==> config.mk <==
export PLATFORM = asap7
export DESIGN_NAME = seq_core_ctrl_flat
export DESIGN_NICKNAME = d
export VERILOG_FILES = /design/src/rtl/seq_core_ctrl_if.sv /design/src/rtl/seq_core_ctrl.sv /design/src/flat_wrapper.sv
export SDC_FILE = /design/constraint.sdc
export NUM_CORES = 1
export LEC_CHECK = 0
export BUFFER_PORTS_ARGS = -buffer_cell BUFx2_ASAP7_75t_R
export CAP_MARGIN = 20
export CORE_ASPECT_RATIO = 1.4
export CORE_MARGIN = 1.5
export CORE_UTILIZATION = 55
export CORNER = TC
export DETAILED_ROUTE_END_ITERATION = 7
export MAX_ROUTING_LAYER = M5
export PLACE_DENSITY = 0.81
export SETUP_SLACK_MARGIN = 20.0
export SLEW_MARGIN = 10
export SYNTH_ARGS = -nofsm -noshare
export SYNTH_HDL_FRONTEND = slang
export SYNTH_SLANG_ARGS = --single-unit
==> constraint.sdc <==
# times in ps, capacitances in fF
create_clock -name clk -period 450 [get_ports clk]
set_input_delay 45 -clock clk [delete_from_list [all_inputs] [get_ports clk]]
set_output_delay 45 -clock clk [all_outputs]
set_load 1 [all_outputs]
==> src/rtl/seq_core_ctrl_if.sv <==
// Handshake bundle between the sequencer and the decode/memory side of the core.
// master = sequencer (drives strobes/requests), slave = datapath/memories/decode.
interface seq_core_ctrl_if #(
   parameter int CNT_W = 32
);
   logic             run_i;
   logic [4:0]       alu_op_i;
   logic             write_reg_i;
   logic             br_taken_i;
   logic             imem_ack_i;
   logic             dmem_ack_i;
   logic             imem_req_o;
   logic             dmem_req_o;
   logic             dmem_we_o;
   logic             ir_we_o;
   logic             rf_we_o;
   logic [1:0]       wb_sel_o;
   logic             pc_we_o;
   logic             pc_sel_o;
   logic             busy_o;
   logic             fault_o;
   logic [1:0]       fault_code_o;
   logic [CNT_W-1:0] instret_o;

   modport master (
      input  run_i, alu_op_i, write_reg_i, br_taken_i, imem_ack_i, dmem_ack_i,
      output imem_req_o, dmem_req_o, dmem_we_o, ir_we_o, rf_we_o, wb_sel_o,
             pc_we_o, pc_sel_o, busy_o, fault_o, fault_code_o, instret_o
   );

   modport slave (
      output run_i, alu_op_i, write_reg_i, br_taken_i, imem_ack_i, dmem_ack_i,
      input  imem_req_o, dmem_req_o, dmem_we_o, ir_we_o, rf_we_o, wb_sel_o,
             pc_we_o, pc_sel_o, busy_o, fault_o, fault_code_o, instret_o
   );
endinterface

==> src/rtl/seq_core_ctrl.sv <==
// Multi-cycle FETCH/DECODE/EXEC/MEM/WB sequencer; 4 cycles per ALU/branch/jal, 5 per lw/sw with zero-wait memory.
// Requests stay high until ack (bounded by MEM_TIMEOUT, then sticky fault); run_i low parks in IDLE at the next boundary.
module seq_core_ctrl #(
   parameter int MEM_TIMEOUT = 16,
   parameter int CNT_W       = 32
) (
   input  logic            clk,
   input  logic            rst,
   seq_core_ctrl_if.master bus
);

   typedef enum logic [2:0] {
      S_IDLE   = 3'd0,
      S_FETCH  = 3'd1,
      S_DECODE = 3'd2,
      S_EXEC   = 3'd3,
      S_MEM    = 3'd4,
      S_WB     = 3'd5,
      S_FAULT  = 3'd6
   } state_t;

   localparam logic [4:0] OP_ILLEGAL = 5'b00000;
   localparam logic [4:0] OP_JAL     = 5'b10000;
   localparam logic [4:0] OP_BEQ     = 5'b10001;
   localparam logic [4:0] OP_BLT     = 5'b10010;
   localparam logic [4:0] OP_LW      = 5'b10100;
   localparam logic [4:0] OP_SW      = 5'b10101;

   localparam logic [1:0] FC_ILLEGAL = 2'b01;
   localparam logic [1:0] FC_IMEM    = 2'b10;
   localparam logic [1:0] FC_DMEM    = 2'b11;

   localparam int          TW       = (MEM_TIMEOUT > 1) ? $clog2(MEM_TIMEOUT) : 1;
   localparam logic [TW-1:0] TMO_LAST = TW'(MEM_TIMEOUT - 1);

   state_t           r_state;
   logic [4:0]       r_op;
   logic             r_take;
   logic [TW-1:0]    r_tmo;
   logic [CNT_W-1:0] r_instret;
   logic [1:0]       r_fault_code;

   state_t           w_next;
   logic             w_fault_set;
   logic [1:0]       w_fault_code;
   logic             w_imem_ack;
   logic             w_dmem_ack;
   logic             w_tmo_hit;
   logic             w_op_mem;
   logic             w_enter_wait;
   logic             w_waiting;

   logic             w_imem_req;
   logic             w_dmem_req;
   logic             w_dmem_we;
   logic             w_ir_we;
   logic             w_rf_we;
   logic [1:0]       w_wb_sel;
   logic             w_pc_we;
   logic             w_pc_sel;

   // Acks only count while the matching request is actually up.
   assign w_imem_ack   = (r_state == S_FETCH) && bus.imem_ack_i;
   assign w_dmem_ack   = (r_state == S_MEM) && bus.dmem_ack_i;
   assign w_tmo_hit    = (r_tmo == TMO_LAST);
   assign w_op_mem     = (r_op == OP_LW) || (r_op == OP_SW);
   assign w_enter_wait = (w_next != r_state) && ((w_next == S_FETCH) || (w_next == S_MEM));
   assign w_waiting    = ((r_state == S_FETCH) && !w_imem_ack) ||
                         ((r_state == S_MEM) && !w_dmem_ack);

   always_ff @(posedge clk) begin
      if (rst) begin
         r_state <= S_IDLE;
      end else begin
         r_state <= w_next;
      end
   end

   always_comb begin
      w_next       = r_state;
      w_fault_set  = 1'b0;
      w_fault_code = 2'b00;
      case (r_state)
         S_IDLE: begin
            if (bus.run_i) w_next = S_FETCH;
         end
         S_FETCH: begin
            // Ack in the last allowed cycle beats the timeout.
            if (w_imem_ack) begin
               w_next = S_DECODE;
            end else if (w_tmo_hit) begin
               w_next       = S_FAULT;
               w_fault_set  = 1'b1;
               w_fault_code = FC_IMEM;
            end
         end
         S_DECODE: begin
            if (bus.alu_op_i == OP_ILLEGAL) begin
               w_next       = S_FAULT;
               w_fault_set  = 1'b1;
               w_fault_code = FC_ILLEGAL;
            end else begin
               w_next = S_EXEC;
            end
         end
         S_EXEC: begin
            w_next = w_op_mem ? S_MEM : S_WB;
         end
         S_MEM: begin
            if (w_dmem_ack) begin
               w_next = S_WB;
            end else if (w_tmo_hit) begin
               w_next       = S_FAULT;
               w_fault_set  = 1'b1;
               w_fault_code = FC_DMEM;
            end
         end
         S_WB: begin
            w_next = bus.run_i ? S_FETCH : S_IDLE;
         end
         S_FAULT: begin
            w_next = S_FAULT;
         end
         default: begin
            w_next = S_IDLE;
         end
      endcase
   end

   always_ff @(posedge clk) begin
      if (rst) begin
         r_op         <= 5'b00000;
         r_take       <= 1'b0;
         r_tmo        <= '0;
         r_instret    <= '0;
         r_fault_code <= 2'b00;
      end else begin
         if (r_state == S_DECODE) begin
            r_op <= bus.alu_op_i;
         end
         if (r_state == S_EXEC) begin
            r_take <= (r_op == OP_JAL) ||
                      (((r_op == OP_BEQ) || (r_op == OP_BLT)) && bus.br_taken_i);
         end
         if (w_enter_wait) begin
            r_tmo <= '0;
         end else if (w_waiting) begin
            r_tmo <= r_tmo + 1'b1;
         end
         if (r_state == S_WB) begin
            r_instret <= r_instret + 1'b1;
         end
         if (w_fault_set) begin
            r_fault_code <= w_fault_code;
         end
      end
   end

   always_comb begin
      w_imem_req = 1'b0;
      w_dmem_req = 1'b0;
      w_dmem_we  = 1'b0;
      w_ir_we    = 1'b0;
      w_rf_we    = 1'b0;
      w_wb_sel   = 2'b00;
      w_pc_we    = 1'b0;
      w_pc_sel   = 1'b0;
      case (r_state)
         S_FETCH: begin
            w_imem_req = 1'b1;
            w_ir_we    = bus.imem_ack_i;
         end
         S_MEM: begin
            w_dmem_req = 1'b1;
            w_dmem_we  = (r_op == OP_SW);
         end
         S_WB: begin
            w_pc_we  = 1'b1;
            w_pc_sel = r_take;
            w_rf_we  = bus.write_reg_i;
            if (r_op == OP_LW) begin
               w_wb_sel = 2'b01;
            end else if (r_op == OP_JAL) begin
               w_wb_sel = 2'b10;
            end
         end
         default: begin
            w_imem_req = 1'b0;
         end
      endcase
   end

   assign bus.imem_req_o   = w_imem_req;
   assign bus.dmem_req_o   = w_dmem_req;
   assign bus.dmem_we_o    = w_dmem_we;
   assign bus.ir_we_o      = w_ir_we;
   assign bus.rf_we_o      = w_rf_we;
   assign bus.wb_sel_o     = w_wb_sel;
   assign bus.pc_we_o      = w_pc_we;
   assign bus.pc_sel_o     = w_pc_sel;
   assign bus.busy_o       = (r_state != S_IDLE) && (r_state != S_FAULT);
   assign bus.fault_o      = (r_state == S_FAULT);
   assign bus.fault_code_o = r_fault_code;
   assign bus.instret_o    = r_instret;

   // Architectural strobes must never repeat on back-to-back cycles.
   a_ir_we_single: assert property (@(posedge clk) disable iff (rst) w_ir_we |=> !w_ir_we);
   a_pc_we_single: assert property (@(posedge clk) disable iff (rst) w_pc_we |=> !w_pc_we);
   a_rf_we_single: assert property (@(posedge clk) disable iff (rst) w_rf_we |=> !w_rf_we);

endmodule

==> src/flat_wrapper.sv <==
// flat-port wrapper written by rule: the top's interface ports become plain ports
module seq_core_ctrl_flat 
#(
   parameter int MEM_TIMEOUT = 16,
   parameter int CNT_W       = 32
)
  (clk, rst, bus_run_i, bus_alu_op_i, bus_write_reg_i, bus_br_taken_i, bus_imem_ack_i, bus_dmem_ack_i, bus_imem_req_o, bus_dmem_req_o, bus_dmem_we_o, bus_ir_we_o, bus_rf_we_o, bus_wb_sel_o, bus_pc_we_o, bus_pc_sel_o, bus_busy_o, bus_fault_o, bus_fault_code_o, bus_instret_o);
  seq_core_ctrl_if #(.CNT_W(CNT_W)) bus_i ();
  input  logic clk;
  input  logic rst;
  input wire logic [$bits(bus_i.run_i)-1:0] bus_run_i;
  input wire logic [$bits(bus_i.alu_op_i)-1:0] bus_alu_op_i;
  input wire logic [$bits(bus_i.write_reg_i)-1:0] bus_write_reg_i;
  input wire logic [$bits(bus_i.br_taken_i)-1:0] bus_br_taken_i;
  input wire logic [$bits(bus_i.imem_ack_i)-1:0] bus_imem_ack_i;
  input wire logic [$bits(bus_i.dmem_ack_i)-1:0] bus_dmem_ack_i;
  output wire logic [$bits(bus_i.imem_req_o)-1:0] bus_imem_req_o;
  output wire logic [$bits(bus_i.dmem_req_o)-1:0] bus_dmem_req_o;
  output wire logic [$bits(bus_i.dmem_we_o)-1:0] bus_dmem_we_o;
  output wire logic [$bits(bus_i.ir_we_o)-1:0] bus_ir_we_o;
  output wire logic [$bits(bus_i.rf_we_o)-1:0] bus_rf_we_o;
  output wire logic [$bits(bus_i.wb_sel_o)-1:0] bus_wb_sel_o;
  output wire logic [$bits(bus_i.pc_we_o)-1:0] bus_pc_we_o;
  output wire logic [$bits(bus_i.pc_sel_o)-1:0] bus_pc_sel_o;
  output wire logic [$bits(bus_i.busy_o)-1:0] bus_busy_o;
  output wire logic [$bits(bus_i.fault_o)-1:0] bus_fault_o;
  output wire logic [$bits(bus_i.fault_code_o)-1:0] bus_fault_code_o;
  output wire logic [$bits(bus_i.instret_o)-1:0] bus_instret_o;
  assign bus_i.run_i = bus_run_i;
  assign bus_i.alu_op_i = bus_alu_op_i;
  assign bus_i.write_reg_i = bus_write_reg_i;
  assign bus_i.br_taken_i = bus_br_taken_i;
  assign bus_i.imem_ack_i = bus_imem_ack_i;
  assign bus_i.dmem_ack_i = bus_dmem_ack_i;
  assign bus_imem_req_o = bus_i.imem_req_o;
  assign bus_dmem_req_o = bus_i.dmem_req_o;
  assign bus_dmem_we_o = bus_i.dmem_we_o;
  assign bus_ir_we_o = bus_i.ir_we_o;
  assign bus_rf_we_o = bus_i.rf_we_o;
  assign bus_wb_sel_o = bus_i.wb_sel_o;
  assign bus_pc_we_o = bus_i.pc_we_o;
  assign bus_pc_sel_o = bus_i.pc_sel_o;
  assign bus_busy_o = bus_i.busy_o;
  assign bus_fault_o = bus_i.fault_o;
  assign bus_fault_code_o = bus_i.fault_code_o;
  assign bus_instret_o = bus_i.instret_o;
  seq_core_ctrl #(.MEM_TIMEOUT(MEM_TIMEOUT), .CNT_W(CNT_W)) u_core (.clk(clk), .rst(rst), .bus(bus_i));
endmodule
==> flow_summary.ini, run 1 <==
[run_status]
status = completed

[die]
die-area_sq_um = 122
start_util_pct = 57.0
fp.dieH_um = 12.5
row_count = 34
die_w_um = 9.77
core_area_sq_um = 62.0
num_io_pins = 57

[yosys]
netlist_area_sq_um = 35.3
yosysWarningCount = 1
synth.distinct_cells = 27
synthAdderAreaFrac_pct = 0.372
synth_seq_cells = 47
yosysTopAreaCell = DFFHQNx1
synth_top_area_share_pct = 38.8
syn_inst = 284
synth_comb_area_leader = simple AND/OR/NAND/NOR gates
yosys.area_share.simple_pct = 33.9
syn_nets = 296
syn_avg_cell_area_sq_um = 0.124
synthTopCellsByArea = DFFHQNx1 39%, XNOR2x2 8.2%, OR3x1 7.4%
synth_compound_area_share_pct = 9.41
synth_xor_area_share_pct = 9.17
seq_area_frac_synth_pct = 38.8

[layout]
layout_common_cells = 61 x BUFx2, 47 x DFFHQNx1, 46 x INVx1
layout-drive-gt1-share_pct = 38.1
diodes = 0
areaGrowthSynthToFinish_pct = 17.4
final_nets = 351
final_common_cell = BUFx2

[grt]
grt_use_m3_pct = 13.6
grt_pass1_wl_um = 1070
grt_pass1_vias = 2465
grt-busiest-layer = M2
grt_use_m2_pct = 13.8
grt_max_degree = 37
use_m4_pct = 2.16
grt_usage_pct = 8.63
overflow = 0

[worst_setup_path]
worst_setup_path_end_kind = flip-flop
startpoint_type = flip-flop
critPathRequiredTime_ps = 494
cp.arrival_ps = 402
reg2reg_depth = 6
cp_max_fo = 9
setup.worst_path.class = reg -> reg
r2r_slack_ps = 92
reg2reg_to = u_core.bus.instret_o[31]
r2r-start = u_core.bus.instret_o[6]

[placed_design]
hpwlAfterDp_um = 509
routabilityCongestion = 0.577
io_buffer_count = 56
place_ws_ps = 105

[drt]
dr_total_vias = 2547
wl_m2_um = 248
ant_nets = 0
drc_errors = 0
m4_wirelength_um = 51
routedWlPerCell_um = 1.58
viasPerCell = 6.26
wl_m3_um = 309
dr.pass1.iters = 3
detail_route.iter0.violations = 57
routed_wl_um = 643

[clock_tree]
cts.sinks = 47
cts-hold-fix-buffers = 0
cts_setup_buffers = 0
h-tree-depth = 2
path_clk_slew_ps = 45
clk_latency_ps = 57
cts_buffers = 5
cts_tree = done
cts_buffer_depth = 2
cts_root_buf = BUFx2
ctsResizeCount = 0

[sta]
hold_viol_final = 0
finalClockSkew_ps = 6.84
setup_tns_ps = 0
slew_violations = 0
rsz0062_at_grt = false
relSlewSlack_pct = 27.7
tightestPinTransition_ps = 231
fin_crit_sh_pct = 79.6
setup_ws_ps = 91.7
period_minus_slack_ps = 358
setup_violations = 0
max_freq_mhz = 2790

[min_path]
min_from = rst
hold_class = in -> reg
whs_endpoint = u_core.bus.instret_o[11]
hold_depth = 2

[pwr]
ir_drop_uv = 1420
power_density_nw_per_um2 = 5210
p_leak_uw = 0.0410

[flow_run]
drv_cap = 0
-- flip-flops by register name, indices dropped and copies added (netlist names) --
signal	count
u_core.r_state	3
u_core.bus.instret_o	32
u_core.r_tmo	4
u_core.r_op	5
u_core.bus.fault_code_o	2
u_core.r_take	1
-- metal layers --
metal | part of all wire [%] | vias up
M3 | 48 | 128
M5 | 5.1 | 0
M4 | 7.9 | 30
M6 | 0 | 0
M2 | 39 | 1344
M7 | 0 | -
M1 | - | 1045
-- where the power goes --
part           internal, uW  switching (uW)
clock                  22.2            39.7
combinational          11.5            14.7
sequential              126            1.92
-- Yosys cell counts --
cell type  count
NOR2x1         3
OA211x2        7
OAI21x1        6
OR4x2          2
OR2x2          9
AND2x4         1
BUFx2         11
BUFx6f         1
OR3x1         30
NOR3x1         4
AOI211x1       1
INVx1         46
AND2x2        20
AND4x1         4
AND3x1        22
OR5x1          5
AOI21x1        4
OR4x1          9
AND3x2         1
MAJx2          1
XNOR2x2       18
OA222x2        1
XNOR2x1        2
NAND2x1       18
AO21x1         9
DFFHQNx1      47
OA21x2         2
-- final cells by class --
type	instances	area, sq um
inverter	46	2.01
clock inverter	1	0.102
tap	68	1.98
sequential	47	13.7
multi-input combinational	179	18.6
clock buffer	6	0.569
timing repair buffer	60	4.43
fill	355	20.5
-- critical path, cell delays in order, from the launching register on --
cell      delay, ps
DFFHQNx1         74
OR4x1            49
OR5x1            57
OR4x1            66
OR5x1            63
XNOR2x1          17
AND2x4           20
-- metrics by stage --
| stage | instance area [sq um] | std cells | hold WS (ps) | power, uW | utilization [%] |
|---|---|---|---|---|---|
| 2_1_floorplan | 35.3 | 284 | 60.0 | 154 | - |
| 3_3_place_gp | 40.8 | 400 | 62.9 | 160 | 65.8 |
| 3_5_place_dp | 40.8 | 400 | 62.9 | 160 | 65.8 |
| 4_1_cts | 41.5 | 407 | 11.1 | 217 | 66.9 |
| 5_1_grt | 41.5 | 407 | 10.3 | 222 | 66.9 |
| 6_report | 41.5 | 407 | 11.8 | 216 | 66.9 |
-- worst max path at each step --
stage	end	slack (ps)	startpoint
after floorplan	u_core.bus.instret_o[31]	120	u_core.bus.instret_o[6]
after global placement	u_core.bus.instret_o[31]	108	u_core.r_state[0]
after detailed placement	u_core.bus.instret_o[31]	105	u_core.bus.instret_o[6]
after CTS	u_core.bus.instret_o[31]	94	u_core.bus.instret_o[6]
after global routing	u_core.bus.instret_o[31]	85	u_core.bus.instret_o[6]
final	u_core.bus.instret_o[31]	92	u_core.bus.instret_o[6]
-- cell families after synthesis --
family                     count (synthesis)
adders and majority gates                  1
and+or+nand+nor                          128
AOI/OAI and AO/OA                         30
DFF                                       47
buffers and inverters                     58
xor gates and xnor gates                  20
Note: power is estimated with default switching activity, not from simulation.
==> run 2, diff against run 1 <==
Settings changed: CORE_UTILIZATION 55 to 50, PLACE_DENSITY 0.81 to 0.78.
Clock period 450 ps to 308 ps, I/O delays scaled along.
==> run 2 against run 1 <==
Effect of this change: the flow now finishes with violations (setup timing); wire length rose by 13%; flip-flop and latch count stayed put; combinational power is 87% higher; register-to-register slack lost 110 ps; fmax rose by 10%; sequential share of layout area down 4.1 points; global-route usage increased by 0.35 points; die area grew 7.2%.
==> flow_summary.ini, run 2 (synthesis gave the netlist of run 1 again) <==
[min_path]
min_from = rst
hold_class = in -> reg
hold_depth = 3

[worst_setup_path]
startpoint_type = flip-flop
critPathRequiredTime_ps = 354
cpPeakStageDelay_ps = 61
cpLargestDelayFamily = simple AND/OR/NAND/NOR gates
reg2reg_depth = 6
critPathLaunch = u_core.bus.instret_o[8]
cp_num_buf_inv = 0
crit_slowest_cell = DFFHQNx1
crit_top_cell = OR5x1
cp_num_cells = 6
r2r-start = u_core.bus.instret_o[8]
worst_setup_path_end_kind = flip-flop
cp_max_fo = 7
path_cells = OR4x1 > OR5x1 > OR4x2 > OR5x1 > XNOR2x1 > AND2x4
setup.worst_path.class = reg -> reg
cp.arrival_ps = 371

[placed_design]
io_buffer_count = 56
routabilityCongestion = 0.598
dp.cells = 432
hpwlAfterDp_um = 564
place_ws_ps = -10.8

[die]
num_io_pins = 57
start_util_pct = 51.4
fp.dieH_um = 12.9
die-area_sq_um = 131
row_count = 36
die_w_um = 10.1
core_area_sq_um = 68.8

[sta]
relSlewSlack_pct = 74.4
hold_viol_final = 0
slew_violations = 0
setup_tns_ps = -72.0
tightestPinTransition_ps = 81.9
fin_crit_sh_pct = 105
setup_violations = 10
rsz0062_at_grt = true
setup_ws_ps = -16.6
period_minus_slack_ps = 325
finalClockSkew_ps = 5.53
max_freq_mhz = 3080

[clock_tree]
cts_buffer_depth = 2
h-tree-depth = 2
cts_tree = done
cts_root_buf = BUFx2
cts_buffers = 5
cts.sinks = 47
clk_latency_ps = 57
path_clk_slew_ps = 44

[grt]
grt_pass1_wl_um = 1170
grt_use_m3_pct = 15.1
use_m4_pct = 2.95
grt_use_m2_pct = 13.1
grt_pass1_vias = 2666
overflow = 0
grt-busiest-layer = M3
grt_max_degree = 21
grt_usage_pct = 8.98

[drt]
drc_errors = 0
dr_total_vias = 2772
viasPerCell = 5.94
routedWlPerCell_um = 1.56
dr.pass1.iters = 4
ant_nets = 0
detail_route.iter0.violations = 37
routed_wl_um = 729

[layout]
layout_common_cells = 62 x BUFx2, 48 x BUFx3, 47 x DFFHQNx1
instances_no_fill = 467
diodes = 0
final_nets = 406
areaGrowthSynthToFinish_pct = 34.1
final_common_cell = BUFx2
layout-drive-gt1-share_pct = 49.4
fill_cells = 348
largest_reg_flops = 32

[flow_run]
drv_cap = 0

[run_status]
violations = setup timing
status = finished with violations

[pwr]
p_leak_uw = 0.0540
power_density_nw_per_um2 = 7010
ir_drop_uv = 2310
-- run 2: cell count changes in the layout (fill, tap and decap cells not counted), moves of 2 or more --
cell    before  now
BUFx3        4   48
BUFx6f       0    9
INVx1       46   42
INVx2        0    3
AO21x1       9    7
AO21x2       0    2
BUFx4f       0    2
NOR2x1       3    1
NOR2x2       0    2
-- run 2: cell type report --
class / count / area (sq um) / share of cell area (%)
multi-input combinational: 179 / 18.9 / 40.0
sequential: 47 / 13.7 / 28.9
timing repair buffer: 115 / 9.78 / 20.7
inverter: 46 / 2.10 / 4.43
tap: 72 / 2.10 / 4.43
clock buffer: 7 / 0.685 / 1.45
clock inverter: 1 / 0.0729 / 0.154
-- run 2: worst paths after layout --
path                                      to  slack, ps
setup / recovery    u_core.bus.instret_o[31]        -17
hold / removal    u_core.bus.fault_code_o[0]         12
setup reg to reg    u_core.bus.instret_o[31]        -17
hold reg to reg     u_core.bus.instret_o[30]         68
-- run 2: report_power, final --
part	internal, uW	switching (uW)
Combinational	24.4	24.4
Clock	37.5	58.9
Sequential	184	2.93
Total	246	86.2
-- run 2: stage by stage --
stage | instance area [sq um] | hold slack, ps | total power, uW | utilization, %
final | 47.4 | 12.1 | 332 | 68.9
after global routing | 47.4 | 9.89 | 341 | 68.9
after CTS | 45.8 | 0.128 | 328 | 66.6
after detailed placement | 43.4 | 65.5 | 236 | 63.1
after global placement | 43.4 | 64.2 | 236 | 63.1
after floorplan | 35.3 | 50.2 | 225 | -
-- run 2: worst register-to-register path, delay by kind of cell (launching register included) --
| family | cells | stage delay, ps |
|---|---|---|
| xor+xnor | 1 | 17 |
| flops | 1 | 61 |
| simple gates | 5 | 237 |
-- run 2: timing repair --
action,4_1_cts,5_1_grt
resized for setup,14,16
hold endpoints to repair,10,1
cloned,0,0
pin swaps,24,24
endpoints found under the setup margin,22,34
hold buffers,5,1
setup buffers,10,11
-- run 2: per-layer routing --
layer / wire [um] / vias up
M7: 0 / -
M6: 0 / 0
M5: 26 / 0
M4: 71 / 26
M3: 370 / 144
M2: 262 / 1449
M1: - / 1153
==> run 3, diff against run 2 <==
Settings changed: CORE_UTILIZATION 50 to 51, CTS_BUF_LIST set to BUFx8_ASAP7_75t_R, PLACE_DENSITY 0.78 to 0.79.
==> run 3 against run 2 <==
Effect of this change: the run still ends with setup timing unresolved; wire length shrank 4.1%; flip-flop and latch count is the same; power grew 10%; combinational power shrank 14%; worst hold slack lost 1.8 ps; non-clock buffer count shrank 17; sequential power is essentially flat; clock-buffer cell count shrank 1; first-iteration DRC count grew 5.4%; clock skew shrank 2.6 ps; via count shrank 2.1%; final area shrank 3.7%; largest cell class unchanged.
==> flow_summary.ini, run 3 (synthesis gave the netlist of run 1 again) <==
[clock_tree]
h-tree-depth = 2
path_clk_slew_ps = 20
cts.sinks = 47
clk_latency_ps = 49
cts_buffer_depth = 2
cts_buffers = 5
cts_tree = done
cts_root_buf = BUFx8

[die]
num_io_pins = 57
row_count = 36
fp.dieH_um = 12.8
start_util_pct = 51.8
die-area_sq_um = 129
core_area_sq_um = 68.2
die_w_um = 10.0

[min_path]
hold_class = in -> reg
min_from = rst
whs_endpoint = u_core.r_state[2]
hold_depth = 2

[sta]
hold_viol_final = 0
setup_tns_ps = -35.5
fin_crit_sh_pct = 105
finalClockSkew_ps = 2.94
slew_violations = 0
setup_ws_ps = -14.0
tightestPinTransition_ps = 62.0
max_freq_mhz = 3110
setup_violations = 9
relSlewSlack_pct = 80.6
period_minus_slack_ps = 322
rsz0062_at_grt = true

[drt]
detail_route.iter0.violations = 39
routed_wl_um = 699
viasPerCell = 6.03
drc_errors = 0
dr_total_vias = 2713
dr.pass1.iters = 2
routedWlPerCell_um = 1.55
ant_nets = 0

[worst_setup_path]
r2r_slack_ps = -14
cp.arrival_ps = 360
reg2reg_to = u_core.bus.instret_o[31]
setup.worst_path.class = reg -> reg
startpoint_type = flip-flop
cp_max_fo = 7
worst_setup_path_end_kind = flip-flop
r2r-start = u_core.bus.instret_o[6]
reg2reg_depth = 6
critPathRequiredTime_ps = 346

[grt]
grt_pass1_wl_um = 1140
grt_pass1_vias = 2624
grt_usage_pct = 8.64
grt_max_degree = 21
overflow = 0

[layout]
regArea_sq_um = 13.7
areaGrowthSynthToFinish_pct = 29.2
final_common_cell = BUFx2
largest_reg_flops = 32
diodes = 0
layout-drive-gt1-share_pct = 45.5
final_nets = 389
instances_no_fill = 450
fill_cells = 358
layout_common_cells = 56 x BUFx2, 47 x DFFHQNx1, 44 x INVx1
multi_input_area_sq_um = 18.7

[run_status]
violations = setup timing
status = finished with violations

[pwr]
ir_drop_uv = 3500
power_density_nw_per_um2 = 8010
p_leak_uw = 0.0501

[placed_design]
hpwlAfterDp_um = 533
dp.cells = 431
io_buffer_count = 56
routabilityCongestion = 0.564

[flow_run]
drv_cap = 0
-- run 3: changes by cell type in the layout (fill, tap and decap cells not counted), sizes merged --
cell,change
INV,+1
BUF,-18
-- run 3: layout make-up --
class	instances	area share, %
clock inverters	2	0.415
multi-input cells	179	40.9
well taps	72	4.60
clock buffers	6	2.30
flip-flops and latches	47	30.0
inverters	46	4.47
repair buffers	98	17.3
-- run 3: routing by layer --
layer	share of wire [%]	GRT usage (%)	routed length, um	vias to the layer above
M7	0	-	0	-
M6	0	-	0	0
M5	4.1	2.28	29	0
M4	6.6	1.81	46	35
M3	52	14.4	366	138
M2	37	13.5	256	1420
M1	-	-	-	1120
-- run 3: how the worst max path moves through the flow --
stage                             from                       end  slack (ps)  cells after the start
2_1_floorplan  u_core.bus.instret_o[5]  u_core.bus.instret_o[31]         -13                      7
3_3_place_gp   u_core.bus.instret_o[8]  u_core.bus.instret_o[31]          -9                      6
3_5_place_dp   u_core.bus.instret_o[8]  u_core.bus.instret_o[31]         -16                      6
4_1_cts        u_core.bus.instret_o[8]  u_core.bus.instret_o[31]         -11                      6
5_1_grt        u_core.bus.instret_o[7]  u_core.bus.instret_o[31]         -18                      6
6_report       u_core.bus.instret_o[6]  u_core.bus.instret_o[31]         -14                      6
-- run 3: through the flow --
step           power (uW)  setup WS (ps)  hold slack [ps]  util [%]  instance area [sq um]
6_report              366          -14.0             10.3      66.9                   45.6
5_1_grt               374          -18.4             12.6      66.9                   45.6
3_5_place_dp          236          -15.9             65.5      63.4                   43.3
3_3_place_gp          236          -9.31             65.0      63.4                   43.3
4_1_cts               366          -11.4             11.7      65.9                   45.0
2_1_floorplan         225          -13.1             50.2         -                   35.3
-- run 3: power by group --
part | internal, uW | total, uW | switching, uW
Sequential | 185 | 188 | 2.89
Clock | 70.0 | 135 | 65.5
Combinational | 19.5 | 41.9 | 22.4
-- run 3: timing repair --
| item | in CTS | in global routing |
|---|---|---|
| pin swaps | 18 | 11 |
| setup endpoints to repair | 17 | 25 |
| resized for setup | 3 | 2 |
| setup buffers | 4 | 7 |
| endpoints found under the hold margin | 0 | 0 |
| hold buffers | 0 | 0 |
-- run 3: worst max-delay path, stage by stage (launching register included) --
cell and delay, ps:
DFFHQNx1 55, OR4x1 45, OR5x1 58, OR4x2 58
OR5x1 57, XNOR2x1 18, AND2x4 21
